<file path="src/rtl/tx_string_arbiter.sv">
// -----------------------------------------------------------------------------
// tx_string_arbiter
//
// Shares one string-transmit engine between NUM_REQ requesters. Each requester
// posts a one-cycle request pulse together with the start address of its
// string. The request is latched as "pending" and the engine is granted
// round-robin. For the winner the arbiter presents the start address, pulses
// the start strobe, waits for the engine's done strobe and then returns a
// one-cycle done pulse to that requester.
//
// Engine handshake (strobe protocol, no backpressure):
//   str_ready_o is high for exactly one cycle per job (the START cycle), and
//   str_start_addr_o is stable from the grant until the next grant. The engine
//   acts on the rising edge of str_ready_o. It answers with a one-cycle
//   str_done_i pulse. str_done_i is honoured only while waiting for the
//   current job (WAIT state) and is ignored in every other state. Between two
//   strobes str_ready_o is low for at least three cycles (WAIT, DONE, IDLE),
//   so each job gives the engine a fresh rising edge.
//
// Timing, with a request arriving while idle and nothing pending:
//   cycle 0 : req_i[i] high
//   cycle 1 : pending_o[i] high
//   cycle 2 : grant_o[i], busy_o, str_ready_o high (START)
//   cycle 3+: WAIT until str_done_i
//   str_done_i in cycle k -> req_done_o[i] in cycle k+1 (DONE)
//
// Ports:
//   clock            in   system clock, rising edge
//   reset            in   asynchronous, active-low reset
//   req_i            in   [NUM_REQ]            one-cycle request pulses
//   req_addr_i       in   [NUM_REQ*ADDR_WIDTH] start addresses, slice i for req_i[i]
//   req_done_o       out  [NUM_REQ]            one-cycle pulse: string i sent
//   req_drop_o       out  [NUM_REQ]            one-cycle pulse (cycle after the
//                                              request): req_i[i] ignored because
//                                              a request for i was already pending
//   pending_o        out  [NUM_REQ]            latched, not yet completed requests
//   grant_o          out  [NUM_REQ]            one-hot engine owner, 0 when idle
//   busy_o           out                       any grant active
//   str_ready_o      out                       start strobe to the engine
//   str_start_addr_o out  [ADDR_WIDTH]         start address to the engine
//   str_done_i       in                        one-cycle done strobe from the engine
//   state_dbg_o      out  [4]                  one-hot FSM state (IDLE, START,
//                                              WAIT, DONE = bit 0..3)
// -----------------------------------------------------------------------------
module tx_string_arbiter #(
    parameter int NUM_REQ    = 4,
    parameter int ADDR_WIDTH = 8
) (
    input  logic                          clock,
    input  logic                          reset,
    input  logic [NUM_REQ-1:0]            req_i,
    input  logic [NUM_REQ*ADDR_WIDTH-1:0] req_addr_i,
    output logic [NUM_REQ-1:0]            req_done_o,
    output logic [NUM_REQ-1:0]            req_drop_o,
    output logic [NUM_REQ-1:0]            pending_o,
    output logic [NUM_REQ-1:0]            grant_o,
    output logic                          busy_o,
    output logic                          str_ready_o,
    output logic [ADDR_WIDTH-1:0]         str_start_addr_o,
    input  logic                          str_done_i,
    output logic [3:0]                    state_dbg_o
);

    localparam int IDX_W = (NUM_REQ > 1) ? $clog2(NUM_REQ) : 1;

    typedef enum logic [3:0] {
        S_IDLE  = 4'b0001,
        S_START = 4'b0010,
        S_WAIT  = 4'b0100,
        S_DONE  = 4'b1000
    } state_t;

    // -------------------------------------------------------------------------
    // Registers
    // -------------------------------------------------------------------------
    state_t                  state_q, state_d;
    logic [IDX_W-1:0]        idx_q, idx_d;
    logic [IDX_W-1:0]        rr_ptr_q, rr_ptr_d;
    logic [NUM_REQ-1:0]      pending_q, pending_d;
    logic [ADDR_WIDTH-1:0]   addr_q [NUM_REQ];
    logic [ADDR_WIDTH-1:0]   addr_d [NUM_REQ];
    logic [NUM_REQ-1:0]      grant_q, grant_d;
    logic                    busy_q, busy_d;
    logic [ADDR_WIDTH-1:0]   str_addr_q, str_addr_d;
    logic [NUM_REQ-1:0]      req_drop_q, req_drop_d;

    // Combinational helpers
    logic [NUM_REQ-1:0]      done_now;
    logic [IDX_W-1:0]        win_idx;

    // -------------------------------------------------------------------------
    // Helpers
    // -------------------------------------------------------------------------
    function automatic logic [NUM_REQ-1:0] onehot(input logic [IDX_W-1:0] idx);
        logic [NUM_REQ-1:0] v;
        v = '0;
        for (int i = 0; i < NUM_REQ; i++) begin
            if (idx == IDX_W'(i)) v[i] = 1'b1;
        end
        return v;
    endfunction

    // Round-robin pick: first set bit at ptr, ptr+1, ... wrapping at NUM_REQ.
    // The loop runs from the farthest offset down so the nearest one wins.
    function automatic logic [IDX_W-1:0] rr_pick(input logic [NUM_REQ-1:0] pend,
                                                 input logic [IDX_W-1:0]   ptr);
        logic [IDX_W-1:0] pick;
        int               c;
        pick = '0;
        for (int k = NUM_REQ - 1; k >= 0; k--) begin
            c = int'(ptr) + k;
            if (c >= NUM_REQ) c = c - NUM_REQ;
            if (pend[IDX_W'(c)]) pick = IDX_W'(c);
        end
        return pick;
    endfunction

    // The job of idx_q completes in the DONE cycle.
    assign done_now = (state_q == S_DONE) ? onehot(idx_q) : '0;
    assign win_idx  = rr_pick(pending_q, rr_ptr_q);

    // -------------------------------------------------------------------------
    // Request capture
    // A request for an idle slot is latched. A request for a slot that is
    // already pending is dropped, except in the slot's completion cycle: there
    // the new request re-queues the slot with the new address (set wins).
    // -------------------------------------------------------------------------
    always_comb begin
        pending_d  = pending_q;
        addr_d     = addr_q;
        req_drop_d = '0;
        for (int i = 0; i < NUM_REQ; i++) begin
            if (done_now[i]) pending_d[i] = 1'b0;
            if (req_i[i]) begin
                if (!pending_q[i] || done_now[i]) begin
                    pending_d[i] = 1'b1;
                    addr_d[i]    = req_addr_i[i*ADDR_WIDTH +: ADDR_WIDTH];
                end else begin
                    req_drop_d[i] = 1'b1;
                end
            end
        end
    end

    // -------------------------------------------------------------------------
    // Arbitration FSM, next-state and registered outputs
    // -------------------------------------------------------------------------
    always_comb begin
        state_d    = state_q;
        idx_d      = idx_q;
        rr_ptr_d   = rr_ptr_q;
        grant_d    = grant_q;
        busy_d     = busy_q;
        str_addr_d = str_addr_q;
        case (state_q)
            S_IDLE: begin
                // Only requests already latched are considered, so the address
                // read from addr_q is always the one that belongs to the job.
                if (|pending_q) begin
                    idx_d      = win_idx;
                    grant_d    = onehot(win_idx);
                    busy_d     = 1'b1;
                    str_addr_d = addr_q[win_idx];
                    state_d    = S_START;
                end
            end
            S_START: begin
                state_d = S_WAIT;
            end
            S_WAIT: begin
                if (str_done_i) state_d = S_DONE;
            end
            S_DONE: begin
                rr_ptr_d = (idx_q == IDX_W'(NUM_REQ - 1)) ? '0 : idx_q + IDX_W'(1);
                grant_d  = '0;
                busy_d   = 1'b0;
                state_d  = S_IDLE;
            end
            default: begin
                grant_d = '0;
                busy_d  = 1'b0;
                state_d = S_IDLE;
            end
        endcase
    end

    // -------------------------------------------------------------------------
    // State registers
    // -------------------------------------------------------------------------
    always_ff @(posedge clock or negedge reset) begin
        if (!reset) begin
            state_q    <= S_IDLE;
            idx_q      <= '0;
            rr_ptr_q   <= '0;
            pending_q  <= '0;
            addr_q     <= '{default: '0};
            grant_q    <= '0;
            busy_q     <= 1'b0;
            str_addr_q <= '0;
            req_drop_q <= '0;
        end else begin
            state_q    <= state_d;
            idx_q      <= idx_d;
            rr_ptr_q   <= rr_ptr_d;
            pending_q  <= pending_d;
            addr_q     <= addr_d;
            grant_q    <= grant_d;
            busy_q     <= busy_d;
            str_addr_q <= str_addr_d;
            req_drop_q <= req_drop_d;
        end
    end

    // -------------------------------------------------------------------------
    // Outputs
    // -------------------------------------------------------------------------
    assign req_done_o       = done_now;
    assign req_drop_o       = req_drop_q;
    assign pending_o        = pending_q;
    assign grant_o          = grant_q;
    assign busy_o           = busy_q;
    assign str_ready_o      = (state_q == S_START);
    assign str_start_addr_o = str_addr_q;
    assign state_dbg_o      = state_q;

endmodule

</file>
<file path="config.mk">
export PLATFORM = ihp-sg13g2
export DESIGN_NAME = tx_string_arbiter
export DESIGN_NICKNAME = d
export VERILOG_FILES = /design/src/rtl/tx_string_arbiter.sv
export SDC_FILE = /design/constraint.sdc
export NUM_CORES = 1
export LEC_CHECK = 0
export BUFFER_PORTS_ARGS = -buffer_cell sg13g2_buf_2
export CORE_MARGIN = 22
export CORE_UTILIZATION = 50
export CTS_CLUSTER_SIZE = 7
export DETAILED_ROUTE_END_ITERATION = 8
export GPL_ROUTABILITY_DRIVEN = 0
export GPL_TIMING_DRIVEN = 0
export PLACE_DENSITY = 0.81
export SLEW_MARGIN = 15
export SYNTH_ARGS = -nofsm -noshare
export SYNTH_HDL_FRONTEND = slang
export SYNTH_SLANG_ARGS = --single-unit
</file>
<file path="constraint.sdc">
create_clock -name clock -period 3.1 [get_ports clock]
set_input_delay 0.93 -clock clock [delete_from_list [all_inputs] [get_ports clock]]
set_output_delay 0.93 -clock clock [all_outputs]
set_load 0.03 [all_outputs]
</file>
==> qor.yml, run 1 <==
overflow: 0
power_leakage_nw: 269
seqCellArea_um2: 2990
fp.dieArea_um2: 21000
crit_chain: "buf_1, nand3_1, nor3_2, buf_2"
grt_pass1_wl_um: 15800
power.density_nw_per_um2: 401
hold_slack_ps: 299
wl_per_cell_um: 28.7
r2r_slack_ps: 1520
wl_metal2_um: 5730
fin_util: 0.634
synth-main-ff-cell: "dfrbpq_1"
dr_wl_metal3_um: 4410
path_buf_inv: 2
io_buffer_count: 68
cp_data_arrival_time_ps: 1290
ios: 69
timing.rr.end: "str_start_addr_o[3]"
outcome: "complete, but fails checks"
cts_tree: "done"
rsz0062_at_grt: "false"
top_layer: "Metal5"
drt_iter0_markers: 176
setup_viol: 0
crit_path_end_kind: "output port"
nets: 398
cp.required_ps: 2170
yosysTopAreaCell: "dfrbpq_1"
finalPower_w: 0.00252
grt_use_total: 0.0693
setup_tns_ps: 0
dr.pass1.iters: 4
hp-start: "grant_o[0]"
worst_slew_pin_slew_ps: 311
wirelength_um: 10300
worst-r2r-cell-count: 10
n_tap_cell: 0
cts_buffer_depth: 2
die_w_um: 145
cpPeakStageDelay_ps: 280
ant_nets: 0
syn_avg_cell_area_um2: 20.3
drv_fanout: 1
synth_nets: 290
drv_cap: 0
htreeDepth: 4
cts_hold_buf: 0
antenna_cells: 0
ys_seq_area_frac: 0.586
nFillCells: 483
synth-seq-cells: 61
crit_fanout: 8
synth_cells: 251
clock-sinks: 61
fmax_ghz: 0.451
area_delta_synth_final_pct: 23.1
ys_warn_count: 1
initial_utilization: 0.515
cts_root_buffer: "buf_4"
whs_endpoint: "grant_o[0]"
postCtsSetupBuffers: 0
hold_viol_final: 0
core-area_um2: 9910
drive_gt1_frac: 0.283
antenna_found_initial: 0
vias: 2168
synthTopCellsByArea: "dfrbpq_1, mux2_1, nand4_1, o21ai_1, a21o_1"
grt_pass1_vias: 2295
hpwlAfterDp_um: 8320
cts.clk_slew.worst_paths_ps: 30
period_needed_ps: 2220
critical_path_class: "flip-flop to output port"
drc: 0
die_y_um: 145
wl_metal4_um: 174
critPathSlowestCell: "nand3_1"
drv_slew: 0
worstReg2RegStart: "pending_o[3]"
slew_headroom: 0.876
multi_input_area_um2: 1880
min_delay_path_depth: 2
cts_inserted_buffers: 17
violations: "fanout limit"
grt_max_degree: 17
rows: 26
hold_class: "flip-flop to flip-flop"
syn_area_um2: 5100
finalClockSkew_ps: 7.70
fin_crit_sh: 0.716
cpLargestDelayFamily: "simple AND/OR/NAND/NOR gates"
clock_latency_ps: 330
yosysUniqueCellTypes: 30
cts_resized: 0
start_kind: "flip-flop"
synth_top_area_frac: 0.586
peakVddDrop_uv: 3310
avgViaCountPerCell: 6.02
[synthesized netlist by cell type, types with 4 or more instances]
library cell and number:
dfrbpq_1 61, or3_1 8, nand3b_1 4, nand2b_1 4
o21ai_1 17, nor2_1 7, a21o_1 12, or2_1 5
buf_4 6, buf_1 4, nand2_1 18, nand4_1 17
mux2_1 34, inv_1 18, nand3_1 12
[sequential cells by signal (all words and copies together), names as in the netlist]
| signal | count |
|---|---|
| idx_q | 2 |
| req_drop_o | 4 |
| grant_o | 4 |
| rr_ptr_q | 2 |
| pending_o | 4 |
| state_dbg_o | 4 |
| busy_o | 1 |
| addr_q | 32 |
| str_start_addr_o | 8 |
[layout by cell type, fill, tap and decap left out, types with 7 or more instances in the layout]
cell type  Yosys  layout
a21o_1        12      12
buf_1          4      25
buf_2          2      70
buf_4          6       7
buf_8          0      16
dfrbpq_1      61      61
inv_1         18      21
mux2_1        34      34
nand2_1       18      18
nand3_1       12      12
nand4_1       17      17
nor2_1         7       7
o21ai_1       17      17
or3_1          8       8
[routing by layer]
layer	track usage	up-vias
Metal1	-	1147
Metal2	0.182	984
Metal3	0.105	35
Metal4	0	2
Metal5	0	-
[through the flow]
step,cells,area [um^2],worst slack [ps]
after CTS,360,6280,872
after global routing,360,6280,797
final,360,6280,882
after global placement,319,5720,1210
after detailed placement,340,5870,1080
after floorplan,251,5100,1320
[where the power goes]
part / switching [W] / internal, W
logic: 0.000329 / 0.000236
clock network: 0.000216 / 0.000391
registers: 0.0000681 / 0.00128
total: 0.000613 / 0.00191
[worst max path at each step]
stage,end,cells past startpoint,slack [ps],startpoint
after detailed placement,addr_q[11],5,1080,reset
after global routing,req_done_o[1],4,800,state_dbg_o[3]
after CTS,req_done_o[1],4,870,state_dbg_o[3]
after floorplan,req_done_o[0],2,1320,state_dbg_o[3]
after global placement,req_drop_o[0],1,1210,reset
final,req_done_o[1],4,880,state_dbg_o[3]
[worst register-to-register path: stages (launching register included)]
cell	delay (ps)
dfrbpq_1	180
buf_4	110
or4_1	120
nand3_1	150
buf_4	120
buf_1	160
nor3_2	110
buf_4	120
buf_1	170
nand3_1	130
nand4_1	70
[cell type report]
class | count | share of cell area
plain buffers | 12 | 0.0214
clock buffers | 17 | 0.0624
clock inverters | 3 | 0.00260
inverters | 19 | 0.0168
multi-input cells | 159 | 0.299
flip-flops and latches | 61 | 0.476
repair buffers | 89 | 0.122
[logic make-up (layout without fill, tap and decap cells)]
| family | Yosys count | count (layout) | share of synthesized area |
|---|---|---|---|
| and+or+nand+nor | 89 | 89 | 0.171 |
| AOI/OAI and AO/OA | 35 | 35 | 0.0732 |
| muxes | 34 | 34 | 0.121 |
| buffers and inverters | 31 | 140 | 0.0469 |
| xor gates and xnor gates | 1 | 1 | 0.00284 |
| DFF | 61 | 61 | 0.586 |
No activity file was read; power rests on OpenSTA's default activity.
==> run 2, diff against run 1 <==
--- a/config.mk
+++ b/config.mk
@@ -7,12 +7,12 @@
 export LEC_CHECK = 0
 export BUFFER_PORTS_ARGS = -buffer_cell sg13g2_buf_2
 export CORE_MARGIN = 22
-export CORE_UTILIZATION = 50
+export CORE_UTILIZATION = 49
 export CTS_CLUSTER_SIZE = 7
 export DETAILED_ROUTE_END_ITERATION = 8
 export GPL_ROUTABILITY_DRIVEN = 0
 export GPL_TIMING_DRIVEN = 0
-export PLACE_DENSITY = 0.81
+export PLACE_DENSITY = 0.83
 export SLEW_MARGIN = 15
 export SYNTH_ARGS = -nofsm -noshare
 export SYNTH_HDL_FRONTEND = slang
==> constraint.sdc (replaced) <==
create_clock -name clock -period 1.9 [get_ports clock]
set_input_delay 0.57 -clock clock [delete_from_list [all_inputs] [get_ports clock]]
set_output_delay 0.57 -clock clock [all_outputs]
set_load 0.03 [all_outputs]
==> qor.yml, run 2 (synthesized netlist as in run 1, its figures left out) <==
fin_crit_sh: 0.936
wl_per_cell_um: 28.7  # about the same
top_layer: "Metal4"
avgViaCountPerCell: 5.98  # -0.78%
rows: 26  # unchanged
initial_utilization: 0.510  # -0.00486
vias: 2163  # -0.23%
antenna_cells: 0  # unchanged
drv_cap: 0  # unchanged
slew_headroom: 0.854  # -0.0216
period_needed_ps: 1780
nets: 400  # +0.50%
drive_gt1_frac: 0.285  # +0.00120
hold_class: "flip-flop to flip-flop"
htreeDepth: 4  # unchanged
worst_slew_pin_slew_ps: 365  # +54.2 ps
cts_hold_buf: 0  # unchanged
critical_path_class: "flip-flop to output port"
die_y_um: 146  # +0.71%
peakVddDrop_uv: 5190  # +57%
cpLargestDelayFamily: "simple AND/OR/NAND/NOR gates"
dr.pass1.iters: 4  # unchanged
core-area_um2: 10000  # +0.95%
outcome: "complete, but fails checks"
die_w_um: 146  # +0.71%
power.density_nw_per_um2: 652  # +62%
wl_metal2_um: 5380  # -6.1%
wl_metal4_um: 376  # +120%
setup_viol: 0  # unchanged
fp.dieArea_um2: 21300  # +1.4%
crit_path_end_kind: "output port"
hold_slack_ps: 294  # -4.97 ps
cts_tree: "done"
seqCellArea_um2: 2990  # unchanged
instances_no_fill: 362  # +0.56%
nFillCells: 491  # +1.7%
grt_pass1_wl_um: 16100  # +2.0%
crit_fanout: 8  # unchanged
grt_pass1_vias: 2347  # +2.3%
drc: 0  # unchanged
path_buf_inv: 3  # +1
area_delta_synth_final_pct: 23.5
cts.clk_slew.worst_paths_ps: 30  # about the same
dr_wl_metal3_um: 4630  # +4.9%
drt_iter0_markers: 114  # -35%
clock_latency_ps: 330  # about the same
mostFrequentLayoutCell: "buf_2"
hold_viol_final: 0  # unchanged
power_leakage_nw: 275  # +2.2%
ant_nets: 0  # unchanged
regMostFlops: "addr_q"
start_kind: "flip-flop"
multi_input_area_um2: 1880  # unchanged
cts_buffer_depth: 2  # unchanged
antenna_found_initial: 0  # unchanged
largest_reg_flops: 32  # unchanged
setup_tns_ps: 0  # unchanged
wirelength_um: 10400  # +0.62%
overflow: 0  # unchanged
crit_chain: "buf_1, nand4_1, or2_2, inv_1, buf_2"
layout_common_cells: "buf_2, dfrbpq_1, mux2_1"
fmax_ghz: 0.562
cpPeakStageDelay_ps: 200  # -80 ps
grt_max_degree: 17  # unchanged
critPathSlowestCell: "or2_2"
drv_slew: 0  # unchanged
violations: "fanout limit"
cp.required_ps: 1330  # -840 ps
clock-sinks: 61  # unchanged
drv_fanout: 1  # unchanged
hpwlAfterDp_um: 8140  # -2.2%
io_buffer_count: 68  # unchanged
rsz0062_at_grt: "false"
n_tap_cell: 0  # unchanged
numPlacedInstances: 340  # unchanged
ios: 69  # unchanged
cts_root_buffer: "buf_4"
cp_data_arrival_time_ps: 1210  # -80 ps
finalClockSkew_ps: 3.19  # -4.51 ps
cts_inserted_buffers: 17  # unchanged
grt_use_total: 0.0704  # +0.00115
==> run 2: cell types whose count changed in the layout (fill, tap and decap cells not counted) <==
cell | before | now
buf_4 | 7 | 8
buf_1 | 25 | 26
==> run 2: per-stage QoR <==
step | util | total power (W) | setup WS (ps) | instance area, um^2
2_1_floorplan | - | 0.00279 | 485 | 5100
3_3_place_gp | 0.572 | 0.00306 | 369 | 5720
3_5_place_dp | 0.587 | 0.00313 | 331 | 5870
4_1_cts | 0.628 | 0.00413 | 34.5 | 6280
5_1_grt | 0.630 | 0.00428 | 2.26 | 6300
6_report | 0.630 | 0.00411 | 122 | 6300
==> run 2: power breakdown <==
group | switching [W] | total (W) | internal [W]
Clock | 0.000353 | 0.000990 | 0.000638
Sequential | 0.000110 | 0.00220 | 0.00209
Combinational | 0.000533 | 0.000919 | 0.000386
==> run 2: worst reg2reg max path, delay by kind of cell (launching register included) <==
family,cells,stage delay [ps]
buf+inv,4,580
flops,1,250
compound gates,2,240
simple gates,2,210
mux,1,200
==> run 2: final cells by class <==
type | instances | share of cell area
clock buffer | 17 | 0.0622
sequential | 61 | 0.474
inverter | 19 | 0.0167
buffer | 12 | 0.0213
clock inverter | 3 | 0.00259
multi-input combinational | 159 | 0.298
timing repair buffer | 91 | 0.126
==> run 2: layer usage <==
metal   vias to the layer above  global-route usage
Metal5                        -                   0
Metal4                        0             0.00281
Metal3                       48               0.113
Metal2                      966               0.174
Metal1                     1149                   -
==> run 2: final timing paths <==
| kind | startpoint | to | cells after the start | slack [ps] |
|---|---|---|---|---|
| max in group asynchronous | reset | addr_q[22] | 4 | 750 |
| setup / recovery | state_dbg_o[3] | req_done_o[3] | 5 | 120 |
| min in group asynchronous | reset | state_dbg_o[3] | 2 | 550 |
| hold / removal | grant_o[2] | grant_o[2] | 2 | 290 |
| hold reg to reg | grant_o[2] | grant_o[2] | 2 | 290 |
| setup reg to reg | rr_ptr_q[1] | str_start_addr_o[6] | 9 | 290 |
==> run 2: repair_timing <==
| item | CTS | global route |
|---|---|---|
| setup buffers | 0 | 2 |
| endpoints found under the setup margin | 0 | 3 |
| gates resized for setup | 0 | 0 |
| endpoints found under the hold margin | 0 | 0 |
==> run 3, diff against run 2 <==
--- a/config.mk
+++ b/config.mk
@@ -5,6 +5,7 @@
 export SDC_FILE = /design/constraint.sdc
 export NUM_CORES = 1
 export LEC_CHECK = 0
+export ABC_AREA = 1
 export BUFFER_PORTS_ARGS = -buffer_cell sg13g2_buf_2
 export CORE_MARGIN = 22
 export CORE_UTILIZATION = 49
@@ -12,7 +13,7 @@
 export DETAILED_ROUTE_END_ITERATION = 8
 export GPL_ROUTABILITY_DRIVEN = 0
 export GPL_TIMING_DRIVEN = 0
-export PLACE_DENSITY = 0.83
+export PLACE_DENSITY = 0.82
 export SLEW_MARGIN = 15
 export SYNTH_ARGS = -nofsm -noshare
 export SYNTH_HDL_FRONTEND = slang
==> qor.yml, run 3 <==
worst_slew_pin_slew_ps: 265  # -100 ps
min_delay_path_depth: 2  # unchanged
crit_path_end_kind: "output port"
instances_no_fill: 418  # +15%
cts_inserted_buffers: 17  # unchanged
grt_use_total: 0.0726  # +0.00218
numPlacedInstances: 397  # +17%
yosysTopAreaCell: "dfrbpq_1"
synth-main-ff-cell: "dfrbpq_1"
ys_seq_area_frac: 0.556  # -0.0296
largest_reg_flops: 32  # unchanged
hpwlAfterDp_um: 9080  # +12%
power_leakage_nw: 301  # +9.3%
nets: 456  # +14%
grt_pass1_vias: 2544  # +8.4%
synthTopCellsByArea: "dfrbpq_1, mux2_1, nand2_1, nand3_1, nor2_1"
wl_per_cell_um: 27.1  # -5.4%
cts_root_buffer: "buf_4"
peakVddDrop_uv: 10200  # +96%
wirelength_um: 11300  # +9.3%
avgViaCountPerCell: 5.81  # -2.8%
yosysUniqueCellTypes: 27  # -10%
grt_max_degree: 17  # unchanged
slew_headroom: 0.894  # +0.0400
fin_crit_sh: 0.934  # -0.00228
fmax_ghz: 0.564  # +0.24%
synth_nets: 346  # +19%
start_kind: "flip-flop"
drive_gt1_frac: 0.289  # +0.00494
syn_area_um2: 5380  # +5.3%
ys_warn_count: 1  # unchanged
crit_fanout: 4  # -4
syn_avg_cell_area_um2: 17.5  # -14%
period_needed_ps: 1770  # -4.33 ps
initial_utilization: 0.503  # -0.00694
io_buffer_count: 68  # unchanged
critical_path_class: "flip-flop to output port"
setup_viol: 0  # unchanged
htreeDepth: 4  # unchanged
regMostFlops: "addr_q"
finalPower_w: 0.00513  # +25%
drt_iter0_markers: 176  # +54%
nFillCells: 549  # +12%
yosysMostFrequentCell: "dfrbpq_1"
ios: 69  # unchanged
power.density_nw_per_um2: 779  # +19%
synth_cells: 307  # +22%
rows: 27  # +3.8%
mostFrequentLayoutCell: "buf_2"
violations: "fanout limit"
cp.required_ps: 1330  # about the same
outcome: "complete, but fails checks"
drc: 0  # unchanged
clock-sinks: 61  # unchanged
clock_latency_ps: 340  # about the same
cp_data_arrival_time_ps: 1200  # about the same
overflow: 0  # unchanged
synth_top_area_frac: 0.556  # -0.0296
finalClockSkew_ps: 10.7  # +7.54 ps
drv_cap: 0  # unchanged
cts_tree: "done"
synth_commonest_cells: "dfrbpq_1, nand2_1, nor2_1"
drv_fanout: 1  # unchanged
area_delta_synth_final_pct: 22.5
die_y_um: 149  # +1.8%
fin_util: 0.617  # -0.0137
drv_slew: 0  # unchanged
n_tap_cell: 0  # unchanged
synth-seq-cells: 61  # unchanged
hold_viol_final: 0  # unchanged
fp.dieArea_um2: 22100  # +3.7%
vias: 2427  # +12%
die_w_um: 149  # +1.8%
core-area_um2: 10700  # +6.8%
dr.pass1.iters: 4  # unchanged
grt_pass1_wl_um: 17100  # +5.8%
cts.clk_slew.worst_paths_ps: 30  # about the same
worst-r2r-cell-count: 17  # +8
layout_common_cells: "buf_2, dfrbpq_1, nand2_1"
hold_class: "flip-flop to flip-flop"
ant_nets: 0  # unchanged
antenna_cells: 0  # unchanged
rsz0062_at_grt: "false"
antenna_found_initial: 0  # unchanged
cts_buffer_depth: 2  # unchanged
[run 3: critical path: stages (launching register included)]
cell and delay, ps:
dfrbpq_1 200, inv_2 40, nor2_1 90, nand3_1 150, inv_2 80, nand2_2 80, nor2_1 90, buf_2 140
[run 3: report_power, final]
part / internal (W) / switching [W]
Sequential: 0.00218 / 0.000128
Combinational: 0.000769 / 0.00106
Clock: 0.000639 / 0.000355
Total: 0.00359 / 0.00154
[run 3: path summary, 6_finish.rpt]
check	from	to	slack [ps]
setup / recovery	state_dbg_o[0]	req_done_o[2]	130
hold / removal	grant_o[3]	grant_o[3]	300
setup reg to reg	rr_ptr_q[0]	str_start_addr_o[5]	140
hold reg to reg	grant_o[3]	grant_o[3]	300
max in group asynchronous	reset	addr_q[12]	730
min in group asynchronous	reset	rr_ptr_q[1]	600
[run 3: final cells by class]
type | instances | area [um^2] | share of cell area
Buffer | 9 | 131 | 0.0198
Clock buffer | 17 | 392 | 0.0595
Clock inverter | 3 | 16.3 | 0.00248
Inverter | 29 | 171 | 0.0259
Multi-Input combinational cell | 208 | 2090 | 0.317
Sequential cell | 61 | 2990 | 0.454
Timing Repair Buffer | 91 | 797 | 0.121
[run 3: stage by stage]
step	area, um^2	setup slack, ps	hold slack [ps]	TNS, ps
3_5_place_dp	6150	-54.7	286	-242
3_3_place_gp	5990	358	281	0
4_1_cts	6560	7.25	296	0
6_report	6580	126	295	0
5_1_grt	6580	0.716	315	0
2_1_floorplan	5380	429	269	0
[run 3: repair_timing]
action	4_1_cts	5_1_grt
hold endpoints to repair	0	0
pin swaps	0	3
hold buffers	0	0
gates resized for setup	1	5
setup endpoints to repair	8	8
setup buffers	0	1
[run 3: logic make-up (layout without fill, tap and decap cells)]
kind of cell              Yosys count  in the layout  share of synthesized area
AOI/OAI and AO/OA                  22             22                     0.0388
xor gates and xnor gates            2              2                    0.00540
buffers and inverters              38            149                     0.0560
DFF                                61             61                      0.556
muxes                              27             27                     0.0911
and+or+nand+nor                   157            157                      0.253
[run 3: routing by layer]
metal	wire, um	up-vias	share of wire	track usage
Metal2	6120	1089	0.54	0.187
Metal1	-	1282	-	-
Metal4	397	0	0.035	0.00212
Metal5	0	-	0	0
Metal3	4820	56	0.43	0.111
